==> src/rtl/mem_stage_pkg.sv <==
// rtl/mem_stage_pkg.sv - shared constants, state encoding and MEM/WB field bundle
package mem_stage_pkg;

    localparam int DATA_W = 16;
    localparam int REG_W  = 4;

    typedef enum logic [1:0] {
        ST_IDLE = 2'd0,
        ST_REQ  = 2'd1,
        ST_HALT = 2'd2
    } state_t;

    typedef struct packed {
        logic              hlt;
        logic              from_mem;
        logic              write_reg;
        logic [REG_W-1:0]  dst_reg;
        logic [DATA_W-1:0] mem_data;
        logic [DATA_W-1:0] dst_data;
    } memwb_t;

endpackage

==> src/rtl/mem_stage_if.sv <==
// rtl/mem_stage_if.sv - upstream, data-memory and MEM/WB signals of the MEM stage
interface mem_stage_if;
    import mem_stage_pkg::*;

    logic              in_valid;
    logic              in_ready;
    logic              d_hlt;
    logic              d_from_mem;
    logic              d_mem_wr;
    logic              d_WriteReg;
    logic [REG_W-1:0]  d_DstReg;
    logic [DATA_W-1:0] d_Addr;
    logic [DATA_W-1:0] d_StoreData;
    logic [DATA_W-1:0] d_DstData;

    logic              mem_req;
    logic              mem_wr;
    logic [DATA_W-1:0] mem_addr;
    logic [DATA_W-1:0] mem_wdata;
    logic [DATA_W-1:0] mem_rdata;
    logic              mem_ready;

    logic              out_valid;
    logic              out_ready;
    logic              q_hlt;
    logic              q_from_mem;
    logic              q_WriteReg;
    logic [REG_W-1:0]  q_DstReg;
    logic [DATA_W-1:0] q_MemData;
    logic [DATA_W-1:0] q_DstData;
    logic              halted;

    modport master (
        output in_valid, d_hlt, d_from_mem, d_mem_wr, d_WriteReg, d_DstReg,
               d_Addr, d_StoreData, d_DstData, mem_rdata, mem_ready, out_ready,
        input  in_ready, mem_req, mem_wr, mem_addr, mem_wdata, out_valid,
               q_hlt, q_from_mem, q_WriteReg, q_DstReg, q_MemData, q_DstData, halted
    );

    modport slave (
        input  in_valid, d_hlt, d_from_mem, d_mem_wr, d_WriteReg, d_DstReg,
               d_Addr, d_StoreData, d_DstData, mem_rdata, mem_ready, out_ready,
        output in_ready, mem_req, mem_wr, mem_addr, mem_wdata, out_valid,
               q_hlt, q_from_mem, q_WriteReg, q_DstReg, q_MemData, q_DstData, halted
    );

endinterface

==> src/rtl/mem_stage_slot.sv <==
// rtl/mem_stage_slot.sv - MEM/WB output holding register with free/valid tracking
module mem_stage_slot
    import mem_stage_pkg::*;
(
    input  logic   clk,
    input  logic   rst,
    input  logic   load_i,
    input  memwb_t data_i,
    input  logic   out_ready_i,
    output logic   free_o,
    output logic   out_valid_o,
    output memwb_t q_o
);

    logic   valid_q, valid_d;
    memwb_t data_q;

    // A full slot still counts as free when downstream takes it this cycle.
    assign free_o  = !valid_q || out_ready_i;
    assign valid_d = load_i ? 1'b1 : (out_ready_i ? 1'b0 : valid_q);

    always_ff @(posedge clk or posedge rst) begin
        if (rst) begin
            valid_q <= 1'b0;
            data_q  <= '0;
        end else begin
            valid_q <= valid_d;
            if (load_i)
                data_q <= data_i;
        end
    end

    always_comb begin
        q_o           = data_q;
        q_o.hlt       = data_q.hlt && valid_q;
        q_o.write_reg = data_q.write_reg && valid_q;
    end

    assign out_valid_o = valid_q;

endmodule

==> src/rtl/mem_stage.sv <==
// rtl/mem_stage.sv - MEM pipeline stage: load/store over a req/ready memory port
module mem_stage
    import mem_stage_pkg::*;
(
    input  logic        clk,
    input  logic        rst,
    mem_stage_if.slave  bus
);

    state_t            state_q, state_d;
    memwb_t            lat_q, lat_d;
    logic [DATA_W-1:0] addr_q, addr_d;
    logic [DATA_W-1:0] wdata_q, wdata_d;
    logic              wr_q, wr_d;
    logic              halted_q, halted_d;

    logic              free;
    logic              slot_load;
    memwb_t            slot_d;
    memwb_t            slot_q;
    logic              slot_valid;
    logic              in_ready;
    logic              mem_req;
    logic              in_is_mem;

    assign in_is_mem = bus.d_from_mem || bus.d_mem_wr;

    always_comb begin
        state_d   = state_q;
        lat_d     = lat_q;
        addr_d    = addr_q;
        wdata_d   = wdata_q;
        wr_d      = wr_q;
        halted_d  = halted_q;
        slot_load = 1'b0;
        slot_d    = '0;
        in_ready  = 1'b0;
        mem_req   = 1'b0;
        case (state_q)
            ST_IDLE: begin
                in_ready = free && !halted_q;
                if (bus.in_valid && in_ready) begin
                    if (in_is_mem) begin
                        // A store wins when both flags are set; it never writes a register.
                        lat_d.hlt       = bus.d_hlt;
                        lat_d.from_mem  = bus.d_from_mem && !bus.d_mem_wr;
                        lat_d.write_reg = bus.d_WriteReg && !bus.d_mem_wr;
                        lat_d.dst_reg   = bus.d_DstReg;
                        lat_d.mem_data  = '0;
                        lat_d.dst_data  = bus.d_DstData;
                        addr_d          = bus.d_Addr;
                        wdata_d         = bus.d_StoreData;
                        wr_d            = bus.d_mem_wr;
                        state_d         = ST_REQ;
                    end else begin
                        slot_load          = 1'b1;
                        slot_d.hlt         = bus.d_hlt;
                        slot_d.write_reg   = bus.d_WriteReg;
                        slot_d.dst_reg     = bus.d_DstReg;
                        slot_d.dst_data    = bus.d_DstData;
                        if (bus.d_hlt) begin
                            halted_d = 1'b1;
                            state_d  = ST_HALT;
                        end
                    end
                end
            end
            ST_REQ: begin
                // Request is withheld while the slot cannot take the result.
                mem_req = free;
                if (free && bus.mem_ready) begin
                    slot_load = 1'b1;
                    slot_d    = lat_q;
                    if (!wr_q)
                        slot_d.mem_data = bus.mem_rdata;
                    state_d   = ST_IDLE;
                end
            end
            ST_HALT: begin
                in_ready = 1'b0;
            end
            default: state_d = ST_IDLE;
        endcase
    end

    always_ff @(posedge clk or posedge rst) begin
        if (rst) begin
            state_q  <= ST_IDLE;
            lat_q    <= '0;
            addr_q   <= '0;
            wdata_q  <= '0;
            wr_q     <= 1'b0;
            halted_q <= 1'b0;
        end else begin
            state_q  <= state_d;
            lat_q    <= lat_d;
            addr_q   <= addr_d;
            wdata_q  <= wdata_d;
            wr_q     <= wr_d;
            halted_q <= halted_d;
        end
    end

    mem_stage_slot u_slot (
        .clk         (clk),
        .rst         (rst),
        .load_i      (slot_load),
        .data_i      (slot_d),
        .out_ready_i (bus.out_ready),
        .free_o      (free),
        .out_valid_o (slot_valid),
        .q_o         (slot_q)
    );

    assign bus.in_ready   = in_ready;
    assign bus.mem_req    = mem_req;
    assign bus.mem_wr     = wr_q;
    assign bus.mem_addr   = addr_q;
    assign bus.mem_wdata  = wdata_q;
    assign bus.out_valid  = slot_valid;
    assign bus.q_hlt      = slot_q.hlt;
    assign bus.q_from_mem = slot_q.from_mem;
    assign bus.q_WriteReg = slot_q.write_reg;
    assign bus.q_DstReg   = slot_q.dst_reg;
    assign bus.q_MemData  = slot_q.mem_data;
    assign bus.q_DstData  = slot_q.dst_data;
    assign bus.halted     = halted_q;

endmodule

==> src/flat_wrapper.sv <==
// flat-port wrapper written by rule: the top's interface ports become plain ports
module mem_stage_flat import mem_stage_pkg::*;
  (clk, rst, bus_in_valid, bus_d_hlt, bus_d_from_mem, bus_d_mem_wr, bus_d_WriteReg, bus_d_DstReg, bus_d_Addr, bus_d_StoreData, bus_d_DstData, bus_mem_rdata, bus_mem_ready, bus_out_ready, bus_in_ready, bus_mem_req, bus_mem_wr, bus_mem_addr, bus_mem_wdata, bus_out_valid, bus_q_hlt, bus_q_from_mem, bus_q_WriteReg, bus_q_DstReg, bus_q_MemData, bus_q_DstData, bus_halted);
  mem_stage_if bus_i ();
  input  logic clk;
  input  logic rst;
  input wire logic [$bits(bus_i.in_valid)-1:0] bus_in_valid;
  input wire logic [$bits(bus_i.d_hlt)-1:0] bus_d_hlt;
  input wire logic [$bits(bus_i.d_from_mem)-1:0] bus_d_from_mem;
  input wire logic [$bits(bus_i.d_mem_wr)-1:0] bus_d_mem_wr;
  input wire logic [$bits(bus_i.d_WriteReg)-1:0] bus_d_WriteReg;
  input wire logic [$bits(bus_i.d_DstReg)-1:0] bus_d_DstReg;
  input wire logic [$bits(bus_i.d_Addr)-1:0] bus_d_Addr;
  input wire logic [$bits(bus_i.d_StoreData)-1:0] bus_d_StoreData;
  input wire logic [$bits(bus_i.d_DstData)-1:0] bus_d_DstData;
  input wire logic [$bits(bus_i.mem_rdata)-1:0] bus_mem_rdata;
  input wire logic [$bits(bus_i.mem_ready)-1:0] bus_mem_ready;
  input wire logic [$bits(bus_i.out_ready)-1:0] bus_out_ready;
  output wire logic [$bits(bus_i.in_ready)-1:0] bus_in_ready;
  output wire logic [$bits(bus_i.mem_req)-1:0] bus_mem_req;
  output wire logic [$bits(bus_i.mem_wr)-1:0] bus_mem_wr;
  output wire logic [$bits(bus_i.mem_addr)-1:0] bus_mem_addr;
  output wire logic [$bits(bus_i.mem_wdata)-1:0] bus_mem_wdata;
  output wire logic [$bits(bus_i.out_valid)-1:0] bus_out_valid;
  output wire logic [$bits(bus_i.q_hlt)-1:0] bus_q_hlt;
  output wire logic [$bits(bus_i.q_from_mem)-1:0] bus_q_from_mem;
  output wire logic [$bits(bus_i.q_WriteReg)-1:0] bus_q_WriteReg;
  output wire logic [$bits(bus_i.q_DstReg)-1:0] bus_q_DstReg;
  output wire logic [$bits(bus_i.q_MemData)-1:0] bus_q_MemData;
  output wire logic [$bits(bus_i.q_DstData)-1:0] bus_q_DstData;
  output wire logic [$bits(bus_i.halted)-1:0] bus_halted;
  assign bus_i.in_valid = bus_in_valid;
  assign bus_i.d_hlt = bus_d_hlt;
  assign bus_i.d_from_mem = bus_d_from_mem;
  assign bus_i.d_mem_wr = bus_d_mem_wr;
  assign bus_i.d_WriteReg = bus_d_WriteReg;
  assign bus_i.d_DstReg = bus_d_DstReg;
  assign bus_i.d_Addr = bus_d_Addr;
  assign bus_i.d_StoreData = bus_d_StoreData;
  assign bus_i.d_DstData = bus_d_DstData;
  assign bus_i.mem_rdata = bus_mem_rdata;
  assign bus_i.mem_ready = bus_mem_ready;
  assign bus_i.out_ready = bus_out_ready;
  assign bus_in_ready = bus_i.in_ready;
  assign bus_mem_req = bus_i.mem_req;
  assign bus_mem_wr = bus_i.mem_wr;
  assign bus_mem_addr = bus_i.mem_addr;
  assign bus_mem_wdata = bus_i.mem_wdata;
  assign bus_out_valid = bus_i.out_valid;
  assign bus_q_hlt = bus_i.q_hlt;
  assign bus_q_from_mem = bus_i.q_from_mem;
  assign bus_q_WriteReg = bus_i.q_WriteReg;
  assign bus_q_DstReg = bus_i.q_DstReg;
  assign bus_q_MemData = bus_i.q_MemData;
  assign bus_q_DstData = bus_i.q_DstData;
  assign bus_halted = bus_i.halted;
  mem_stage u_core (.clk(clk), .rst(rst), .bus(bus_i));
endmodule
==> config.mk <==
export PLATFORM = ihp-sg13g2
export DESIGN_NAME = mem_stage_flat
export DESIGN_NICKNAME = d
export VERILOG_FILES = /design/src/rtl/mem_stage_pkg.sv /design/src/rtl/mem_stage_if.sv /design/src/rtl/mem_stage_slot.sv /design/src/rtl/mem_stage.sv /design/src/flat_wrapper.sv
export SDC_FILE = /design/constraint.sdc
export NUM_CORES = 1
export LEC_CHECK = 0
export BUFFER_PORTS_ARGS = -buffer_cell sg13g2_buf_2
export CAP_MARGIN = 20
export CORE_ASPECT_RATIO = 1.25
export CORE_UTILIZATION = 46
export DETAILED_ROUTE_END_ITERATION = 8
export PLACE_DENSITY = 0.78
export SETUP_SLACK_MARGIN = 0.02
export SKIP_LAST_GASP = 1
export SYNTH_ARGS = -nofsm -noshare
export SYNTH_HDL_FRONTEND = slang
export SYNTH_SLANG_ARGS = --single-unit
export TNS_END_PERCENT = 50
==> constraint.sdc <==
create_clock -name clk -period 2 [get_ports clk]
set_input_delay 0.2 -clock clk [delete_from_list [all_inputs] [get_ports clk]]
set_output_delay 0.2 -clock clk [all_outputs]
set_load 0.02 [all_outputs]
* Yosys cells after proc, flatten, opt, wreduce, memory -nomap -nowiden *
Cells that the tools add are included.

storage, ports and cells
  logic and storage cells = 67
  output and inout port bits = 76
  input port bits = 77
  register bits after elaboration = 99

operators by class
  equality and inequality tests = 5
  bitwise operators = 2
  reductions and logical operators = 17
  mux-type cells = 26

operator list
  kind                                                                      number
  16-bit 2-to-1 mux                                                         4
  39-bit 2-to-1 mux                                                         1
  16-bit one-hot mux with 2 select lines                                    1
  1-bit 2-to-1 mux                                                          10
  5-bit 2-to-1 mux                                                          2
  5-bit one-hot mux with 2 select lines                                     1
  2-bit 2-to-1 mux                                                          4
  4-bit AND reduction                                                       2
  1-bit logical AND                                                         7
  2-bit one-hot mux with 3 select lines                                     1
  2-bit by 1-bit inequality test with 1-bit output (second input constant)  2
  1-bit one-hot mux with 2 select lines                                     2
  1-bit zero test                                                           3
  3-bit by 2-bit inequality test with 1-bit output (second input constant)  1
  3-bit AND reduction                                                       1
  2-bit by 1-bit == test with 1-bit output (second input constant)          1
  2-bit == test (second input constant)                                     1
  2-bit zero test                                                           1
  1-bit logical OR                                                          2
  1-bit NOT                                                                 2
  2-bit nonzero test                                                        1

* Depth between registers and ports, before layout *
Gate-level depths: netlist (run 1).

  word-level depth = 7
  depth in mapped cells = 7
  depth with buffers taken out = 4

* Hierarchy *
A second synthesis (run 1) with hierarchy kept.

unflattened totals
  cell total of the unflattened synthesis = 342
  area, all modules = 8162.2 sq um

modules (own cells, without submodules)
  module          seq. area each (sq um)  times used  area each (sq um)  cells an instance
  mem_stage       2890.3                  1           4957.9             216
  mem_stage_slot  1959.6                  1           3204.2             126

* Worst setup path before layout (run 1) *
OpenSTA, ideal clock, no wires.

  kind = register to register
  start point = register u_core.u_slot.valid_q (netlist: u_core.u_slot.out_valid_o)
  end point = register u_core.u_slot.data_q[36] (netlist bit)
  setup slack = 984 ps
  library setup time = 126 ps
  arrival = 890 ps
  required time = 1874 ps
  path buffers = 3
  cell stages (with the launch flop) = 8
  period minus slack after synthesis = 1016 ps
  cell sequence = dfrbpq_1 nand2b_2 and4_1 buf_4 or2_1 buf_8 buf_8 o21ai_1

between the ends
  longest elaborated chain between the ends = 6
  elaborated cells between the ends (all ways) = 11
  classes of those cells = mux: 6; reduce/logical: 5

ends and longest elaborated chain
  element                                                                                                RTL line              source
  from (decl)                                                                                            mem_stage_slot.sv:15  logic valid_q, valid_d;
  from (signal assigned)                                                                                 mem_stage_slot.sv:27  valid_q <= valid_d;
  1-bit zero test *                                                                                      mem_stage_slot.sv:19  assign free_o = !valid_q || out_ready_i;
  1-bit logical OR *                                                                                     mem_stage_slot.sv:19
  1-bit logical AND                                                                                      mem_stage.sv:41       in_ready = free && !halted_q;
  1-bit logical AND                                                                                      mem_stage.sv:42       if (bus.in_valid && in_ready) begin
  5-bit 2-to-1 mux / 1-bit 2-to-1 mux (equally long branches)                                            mem_stage.sv:42
  5-bit one-hot mux with 2 select lines / 1-bit one-hot mux with 2 select lines (equally long branches)  mem_stage.sv:39       case (state_q)
  to (signal assigned)                                                                                   mem_stage_slot.sv:29  data_q <= data_i;
  to (decl)                                                                                              mem_stage_slot.sv:16  memwb_t data_q;

Every way passes the cells marked *; elsewhere a longest branch is shown, timed or not.
A chain may end at the register's enable or synchronous reset.

* Final worst setup path (run 1) *
  start point = register u_core.u_slot.valid_q (netlist: u_core.u_slot.out_valid_o)
  end point = register u_core.u_slot.data_q, in the netlist u_core.u_slot.q_o[31]

between the ends
  longest elaborated chain between the ends = 6
  elaborated cells between the ends (all ways) = 10
  classes of those cells = mux: 5; reduce/logical: 5

ends and longest elaborated chain
  element                                RTL line
  1-bit zero test *                      mem_stage_slot.sv:19
  1-bit logical OR *                     mem_stage_slot.sv:19
  1-bit logical AND                      mem_stage.sv:41
  1-bit logical AND                      mem_stage.sv:42
  1-bit 2-to-1 mux                       mem_stage.sv:42
  1-bit one-hot mux with 2 select lines  mem_stage.sv:39

Marked as above.

==> metrics.txt, run 1 <==
outcome=finished, violations left; failing checks=fanout limit; PD cells=831 nW/um^2; pre-CTS setup slack=448 ps; area leader, netlist=dfrbpq_1; final hold viol count=0; Clock power frac=22.3%; tapcell count=0; Area growth, synth to finish=25.3%; Netlist Area Pre-Place=7700 um^2; drt initial violations=102; Area contributors post-synth=dfrbpq_1 (63%), mux2_1 (13%), o21ai_1 (4.8%), buf_1 (3.9%), a22oi_1 (3.1%); vias in the first global route=3313; slowest CP cell=and4_1; DP Area=8830 um^2; critical path depth in cells=7; WP data arrival=1630 ps; Leak=477 nW; Core ar.=16100 um^2; GRT overflow=0; commonest cells in the netlist=dfrbpq_1 (99), mux2_1 (54), inv_1 (42); DR vias/cell=5.55; Die X=151 um; hold crit path type=in2reg; max_cap viols=0; final max-slew violation count=0; R2R Setup Slk=520 ps; WS Path Type=reg2reg; Residual DRC=0; worst reg2reg path startpoint=u_core.u_slot.out_valid_o; clk buf depth=2; Peak VDD IR=6080 uV; Metal2 wire length=8060 um; Metal4 wire len=94 um; Most used DFF post-synth=dfrbpq_1; sequential cell area fraction in the yosys report=63.0%; Row Count=37; Tcrit/Tclk final=73.8%; syn avg cell area=21.6 um^2; Critical Path RT=2160 ps; # diodes=0; syn nets=433; flops & latches, synth=99; Mapped Cells=356; Slew @ Worst Pin=230 ps; initial cell density of the core=47.8%; Slew headroom=90.8%; post-synth top area share=63.0%; Routed WL=14900 um; Sw Share=23.5%; post_cts resized=0; CP bufs+invs=3; Worst Setup SP=u_core.u_slot.out_valid_o; insertion delay to the later sink of the worst-skew pair=290 ps; fillers=820; GPL Wtd Cong=0.597; Crit Path Max Fanout=8; pins over their fanout limit=1; switching power=1.88 mW; Avg WL per Cell=28.4 um; Pint=6.14 mW; Die Ht=180 um; Seq pwr share=53.3%; Fmax=677 MHz; worst setup path end=u_core.u_slot.q_o[31]; Metal3 WL=6790 um; Startpoint Class=register; H-tree levels=4; initial antenna violation count=0; clock skew=7.43 ps; ANT nets after route=0; Post-CTS Setup Bufs=0; nets=592; Final Setup Violations=0; clk slew on worst S/H paths=30 ps; largest net degree at the start of global routing=17; ratio of cells with drive above 1 in the final layout=32.9%; Port Buffers=152; Yosys Warn Count=1; total track usage=7.57%; min cycle time layout=1480 ps; RSZ-0062 raised after global routing=false; root buf cell=buf_8; CTS tree=done; top-count cell post-synth=dfrbpq_1; fin area=9650 um^2; setup tns final=0 ps; full die area=27100 um^2; critical path's top delay family=buffers and inverters; setup ws final=524 ps; clock sink count=99; Worst path max stage delay=280 ps; Netlist cell types=24; Combinational Power Share=24.4%; via count=2917; io pins=153; Inserted Clock Buffers=17; hold buffers post-CTS=0; Setup crit end kind=register; HPWL after DPL=12200 um; Worst Reg2Reg Path Length in Cells=7; CP most frequent cell=buf_1; reg2reg end=u_core.u_slot.q_o[31]; first-pass GRT wire length=22700 um; First-pass DRT Iterations=4; crit-path cells=nand2b_2 -> and4_1 -> buf_1 -> buf_1 -> buf_1 -> nand3b_1 -> o21ai_1
## stage by stage
stage                     std cells  utilization [%]  power, mW  hold WS, ps
after global routing            526             59.9       8.37         55.2
after CTS                       526             59.9       8.11         60.8
after floorplan                 356                -       5.63          262
after detailed placement        496             54.8       6.29          286
final                           526             59.9       8.03         76.3
after global placement          496             54.8       6.22          278
## worst min-delay path by stage
stage / start / to / cells after the start
after global placement: u_core.lat_q[37] / u_core.lat_q[37] / 2
after CTS: bus_mem_rdata[6] / u_core.u_slot.q_o[22] / 3
after floorplan: u_core.state_q[0] / u_core.state_q[1] / 1
after detailed placement: u_core.lat_q[36] / u_core.lat_q[36] / 2
after global routing: bus_mem_rdata[10] / u_core.u_slot.q_o[26] / 3
final: bus_mem_rdata[6] / u_core.u_slot.q_o[22] / 3
## placed cells by master, fill, tap and decap left out, types with 3 or more instances in the layout
cell type / instances
o21ai_1: 41
nand2_1: 3
dfrbpq_1: 99
nand4_1: 3
mux2_1: 54
buf_16: 16
nand3b_1: 16
buf_1: 44
a22oi_1: 22
buf_2: 153
inv_1: 54
## worst min-delay path: stages
cell and delay [ps]:
buf_2 60, nand3b_1 40, o21ai_1 40
## power groups by stage
stage | clock network [mW] | logic [mW] | registers, mW
after floorplan | 0 | 1.21 | 4.42
after global placement | 0 | 1.94 | 4.28
after detailed placement | 0 | 2.00 | 4.30
after CTS | 1.82 | 2.00 | 4.29
after global routing | 1.89 | 2.12 | 4.36
final | 1.79 | 1.96 | 4.28
## routing by layer
layer | vias to the layer above | track usage (%) | share of wire [%]
Metal5 | - | 0 | 0
Metal4 | 0 | 0 | 0.63
Metal3 | 29 | 12.7 | 45
Metal2 | 1310 | 18.1 | 54
Metal1 | 1578 | - | -
## state kept, by name, summed over array words and instances (netlist names)
signal                     cells
u_core.bus.mem_wdata          16
u_core.bus.mem_wr              1
u_core.lat_q                  23
u_core.state_q                 2
u_core.u_slot.data_q           2
u_core.u_slot.q_o             37
u_core.bus.mem_addr           16
u_core.bus.halted              1
u_core.u_slot.out_valid_o      1
## kinds of logic after synthesis
kind of cell | after synthesis | share of synthesized area [%]
simple gates | 37 | 5.35
flops | 99 | 63.0
buf+inv | 99 | 10.5
mux | 54 | 12.7
compound gates | 67 | 8.49
## final cells by class
class	count	area [um^2]	share of cell area, %
Sequential cell	99	4850	50.2
Clock inverter	13	70.8	0.733
Inverter	42	230	2.39
Timing Repair Buffer	197	1710	17.7
Multi-Input combinational cell	158	2050	21.2
Clock buffer	17	749	7.76
No activity file was read; power rests on OpenSTA's default activity.
==> run 2, diff against run 1 <==
--- a/config.mk
+++ b/config.mk
@@ -8,9 +8,9 @@
 export BUFFER_PORTS_ARGS = -buffer_cell sg13g2_buf_2
 export CAP_MARGIN = 20
 export CORE_ASPECT_RATIO = 1.25
-export CORE_UTILIZATION = 46
+export CORE_UTILIZATION = 51
 export DETAILED_ROUTE_END_ITERATION = 8
-export PLACE_DENSITY = 0.78
+export PLACE_DENSITY = 0.82
 export SETUP_SLACK_MARGIN = 0.02
 export SKIP_LAST_GASP = 1
 export SYNTH_ARGS = -nofsm -noshare
==> constraint.sdc (replaced) <==
create_clock -name clk -period 1.5 [get_ports clk]
set_input_delay 0.15 -clock clk [delete_from_list [all_inputs] [get_ports clk]]
set_output_delay 0.15 -clock clk [all_outputs]
set_load 0.02 [all_outputs]
==> metrics.txt, run 2 (synthesis results as in run 1) <==
# diodes=0 (unchanged); clk buf depth=2 (unchanged); fillers=588 (-28%); Leak=351 nW (-26%); ANT nets after route=0 (unchanged); Row Count=35 (-5.4%); Crit Path Max Fanout=8 (unchanged); ratio of cells with drive above 1 in the final layout=29.8% (-3.1 points); HPWL after DPL=11600 um (-4.3%); GRT overflow=0 (unchanged); Fmax=747 MHz (+10%); full die area=25000 um^2 (-7.8%); failing checks=fanout limit; WP data arrival=1520 ps (-110 ps); Tcrit/Tclk final=89.3% (+16 points); hold path start=bus_d_DstData[13]; most common cell after layout, fill and taps aside=buf_2; Die X=145 um (-3.9%); Startpoint Class=register; nets=660 (+11%); outcome=finished, violations left; CTS tree=done; Critical Path RT=1680 ps (-480 ps); Pwr Total=9.97 mW (+24%); max reg flops=37 (unchanged); largest net degree at the start of global routing=17 (unchanged); slowest CP cell=and4_1; Worst Setup SP=u_core.u_slot.out_valid_o; max_cap viols=0 (unchanged); setup tns final=0 ps (unchanged); total track usage=8.95% (+1.4 points); pins over their fanout limit=1 (unchanged); insertion delay to the later sink of the worst-skew pair=340 ps (+50 ps); Worst path max stage delay=230 ps (-50 ps); Peak VDD IR=28900 uV (+380%); Setup crit end kind=register; Area growth, synth to finish=34.9%; PD cells=959 nW/um^2 (+15%); GPL Wtd Cong=0.602 (+0.87%); Port Buffers=152 (unchanged); clock sink count=99 (unchanged); first-pass GRT wire length=24600 um (+8.3%); min cycle time layout=1340 ps (-137 ps); DR vias/cell=5.58 (+0.60%); vias in the first global route=3478 (+5.0%); WS Path Type=reg2reg; CP most frequent cell=buf_1; final max-slew violation count=0 (unchanged); crit-path cells=nand2b_2 -> and4_1 -> buf_1 -> buf_1 -> nand3b_1 -> o21ai_1; Inserted Clock Buffers=17 (unchanged); Slew headroom=90.4% (-0.45 points); final hold viol count=0 (unchanged); Routed WL=16600 um (+11%); Final Setup Violations=0 (unchanged); H-tree levels=4 (unchanged); io pins=153 (unchanged); First-pass DRT Iterations=4 (unchanged); via count=3314 (+14%); Slew @ Worst Pin=241 ps (+11.4 ps); clock skew=9.51 ps (+2.07 ps); initial cell density of the core=53.2% (+5.4 points); initial antenna violation count=0 (unchanged); Core ar.=14500 um^2 (-10%); worst reg2reg path startpoint=u_core.u_slot.out_valid_o; Avg WL per Cell=27.9 um (-1.7%); clk slew on worst S/H paths=40 ps (about the same); Die Ht=172 um (-4.0%); Residual DRC=0 (unchanged); hold crit path type=in2reg; tapcell count=0 (unchanged); commonest cells after routing, fill and taps aside=buf_2 (156), dfrbpq_1 (99), dlygate4sd3_1 (64); RSZ-0062 raised after global routing=false; drt initial violations=194 (+90%); root buf cell=buf_4
[run 2: power by group]
part | internal (mW) | switching [mW] | total (mW)
Clock | 0.831 | 0.645 | 1.48
Sequential | 5.28 | 0.425 | 5.71
Combinational | 1.39 | 1.40 | 2.79
[run 2: stage by stage]
step	setup WS [ps]	util, %	instance area, um^2	instances	hold WS [ps]
6_report	160	71.8	10400	594	19.1
4_1_cts	209	69.3	10000	572	1.94
2_1_floorplan	277	-	7710	356	231
3_5_place_dp	221	61.4	8890	500	277
3_3_place_gp	273	61.4	8890	500	272
5_1_grt	54.6	71.8	10400	594	2.21
[run 2: what timing repair did]
| action | in CTS | in global routing |
|---|---|---|
| gates resized for setup | 0 | 0 |
| hold buffers | 42 | 22 |
| setup buffers | 0 | 0 |
| hold endpoints to repair | 42 | 28 |
[run 2: per-layer routing]
layer	share of wire, %	track usage, %	wire [um]
Metal5	0.030	0	5
Metal4	2.4	0.0572	402
Metal3	42	13.5	6990
Metal2	55	23.8	9190
[run 2: cell type report]
cell class	count	area, um^2	share of cell area (%)
clock buffers	17	392	3.77
clock inverters	13	70.8	0.681
inverters	42	230	2.22
multi-input cells	158	2050	19.7
flip-flops and latches	99	4850	46.7
repair buffers	265	2800	27.0
[run 2: worst max-delay path: cells and delay by family, from the launching register on]
kind | cells | cell delay [ps]
AO/OA/AOI/OAI | 1 | 90
flip-flops | 1 | 220
AND/OR/NAND/NOR | 3 | 470
buffers and inverters | 2 | 390
[run 2: path summary, 6_finish.rpt]
path,endpoint,cells after the start,slack (ps)
setup / recovery,u_core.u_slot.q_o[16],6,160
hold / removal,u_core.lat_q[13],2,20
setup reg to reg,u_core.u_slot.q_o[16],6,160
hold reg to reg,u_core.lat_q[36],2,290
max in group asynchronous,u_core.u_slot.q_o[19],4,910
min in group asynchronous,u_core.u_slot.out_valid_o,2,40
==> run 3, diff against run 2 <==
--- a/config.mk
+++ b/config.mk
@@ -10,7 +10,10 @@
 export CORE_ASPECT_RATIO = 1.25
 export CORE_UTILIZATION = 51
 export DETAILED_ROUTE_END_ITERATION = 8
+export GPL_TIMING_DRIVEN = 0
+export MAX_ROUTING_LAYER = Metal4
 export PLACE_DENSITY = 0.82
+export RECOVER_POWER = 50
 export SETUP_SLACK_MARGIN = 0.02
 export SKIP_LAST_GASP = 1
 export SYNTH_ARGS = -nofsm -noshare
==> metrics.txt, run 3 (synthesis results as in run 1) <==
outcome=finished, violations left; failing checks=fanout limit; hold path start=bus_d_DstReg[1]; Routed WL=17600 um (+6.4%); HPWL after DPL=12700 um (+8.8%); Port Buffers=152 (unchanged); setup tns final=0 ps (unchanged); clk slew on worst S/H paths=40 ps (about the same); Inserted Clock Buffers=17 (unchanged); Crit Path Max Fanout=8 (unchanged); CP most frequent cell=buf_2; Leak=331 nW (-5.5%); max_cap viols=0 (unchanged); WS Path Type=in2reg; Final Setup Violations=0 (unchanged); slowest CP cell=dlygate4sd3_1; io pins=153 (unchanged); GPL Wtd Cong=0.743 (+23%); Setup crit end kind=register; Critical Path RT=1720 ps (+40 ps); DR vias/cell=5.55 (-0.60%); multi-input logic area=2050 um^2 (unchanged); WHS=14.1 ps (-5.06 ps); max reg flops=37 (unchanged); Tcrit/Tclk final=95.1% (+5.8 points); ANT nets after route=0 (unchanged); # diodes=0 (unchanged); Residual DRC=0 (unchanged); reg2reg end=u_core.lat_q[6]; full die area=25000 um^2 (unchanged); largest net degree at the start of global routing=17 (unchanged); CTS tree=done; Slew headroom=90.1% (-0.30 points); Die X=145 um (unchanged); WP data arrival=1650 ps (+130 ps); most common cell after layout, fill and taps aside=buf_2; RSZ-0062 raised after global routing=true; WHS Endpoint=u_core.lat_q[33]; Area growth, synth to finish=39.0%; initial cell density of the core=53.2% (unchanged); Peak VDD IR=12800 uV (-56%); tapcell count=0 (unchanged); root buf cell=buf_4; insertion delay to the later sink of the worst-skew pair=340 ps (about the same); first-pass GRT wire length=26400 um (+7.3%); clk buf depth=2 (unchanged); Avg WL per Cell=27.9 um (about the same); Row Count=35 (unchanged); hold crit path type=in2reg; final hold viol count=0 (unchanged); clock skew=2.29 ps (-7.21 ps); Die Ht=172 um (unchanged); crit-path cells=dlygate4sd3_1 -> buf_2 -> or2_1 -> nand4_1 -> buf_1 -> buf_8 -> buf_2 -> buf_8 -> buf_2 -> mux2_1; H-tree levels=4 (unchanged); post-route non-filler standard cell count=632 (+6.4%); total track usage=13.3% (+4.4 points); pins over their fanout limit=1 (unchanged); final max-slew violation count=0 (unchanged); initial antenna violation count=0 (unchanged); via count=3505 (+5.8%); Pwr Total=10.2 mW (+2.1%); Slew @ Worst Pin=249 ps (+7.54 ps); Worst path max stage delay=360 ps (+130 ps); R2R Setup Slk=90 ps (-70 ps); nets=698 (+5.8%); ratio of cells with drive above 1 in the final layout=24.5% (-5.3 points); drt initial violations=159 (-18%); fillers=600 (+2.0%); Worst Reg2Reg Path Length in Cells=8 (+2); First-pass DRT Iterations=7 (+3); Startpoint Class=primary input; Fmax=701 MHz (-6.1%); worst reg2reg path startpoint=u_core.u_slot.out_valid_o; FF+latch area=4850 um^2 (unchanged); PD cells=951 nW/um^2 (-0.84%); vias in the first global route=3732 (+7.3%); Hold Path Stages=2 (unchanged); clock sink count=99 (unchanged); placed instance count=543 (+8.6%); min cycle time layout=1430 ps (+87.4 ps); commonest cells after routing, fill and taps aside=buf_2 (126), buf_1 (108), dfrbpq_1 (99); GRT overflow=0 (unchanged); Core ar.=14500 um^2 (unchanged)
-- run 3: changes by cell type in the layout (fill, tap and decap cells not counted), sizes merged --
cell         delta
buf            +43
dlygate4sd3     -5
-- run 3: what timing repair did --
action                     CTS  global route
resized for setup            4             1
setup buffers                0             0
setup endpoints to repair   22             8
hold buffers                46            13
hold endpoints to repair    46            14
-- run 3: worst max path at each step --
stage                              start                      end  slack [ps]  cells after the start
6_report                    bus_d_mem_wr          u_core.lat_q[6]          70                     10
5_1_grt        u_core.u_slot.out_valid_o  u_core.bus.mem_addr[15]          20                      8
4_1_cts        u_core.u_slot.out_valid_o    u_core.u_slot.q_o[27]          70                      9
3_5_place_dp   u_core.u_slot.out_valid_o  u_core.bus.mem_addr[15]        -110                      8
3_3_place_gp                         rst          u_core.lat_q[5]         -90                      2
2_1_floorplan                        rst        u_core.bus.halted         280                      1
-- run 3: area by class of cell --
class / instances / share of cell area (%)
sequential: 99 / 45.3
timing repair buffer: 246 / 23.7
multi-input combinational: 158 / 19.1
buffer: 57 / 5.41
clock buffer: 17 / 3.66
inverter: 42 / 2.14
clock inverter: 13 / 0.661
-- run 3: power by group --
group,switching (mW),internal (mW)
Sequential,0.420,5.28
Combinational,1.50,1.50
Clock,0.655,0.831
Total,2.57,7.61
-- run 3: through the flow --
step	util [%]	setup slack, ps	instance area [um^2]
5_1_grt	73.9	17.9	10700
2_1_floorplan	-	277	7710
3_5_place_dp	64.5	-110	9340
4_1_cts	72.9	66.4	10600
6_report	73.9	73.0	10700
3_3_place_gp	62.7	-91.6	9080
-- run 3: worst max-delay path: cells and delay by family --
kind / cells / cell delay, ps
and+or+nand+nor: 2 / 180
muxes: 1 / 200
buffers and inverters: 7 / 1100
-- run 3: routing by layer --
metal	GRT usage (%)	vias to the layer above	wire, um
Metal1	-	1791	-
Metal3	13.8	76	7280
Metal2	25.9	1638	9960
Metal5	-	-	0
Metal4	0.114	0	391
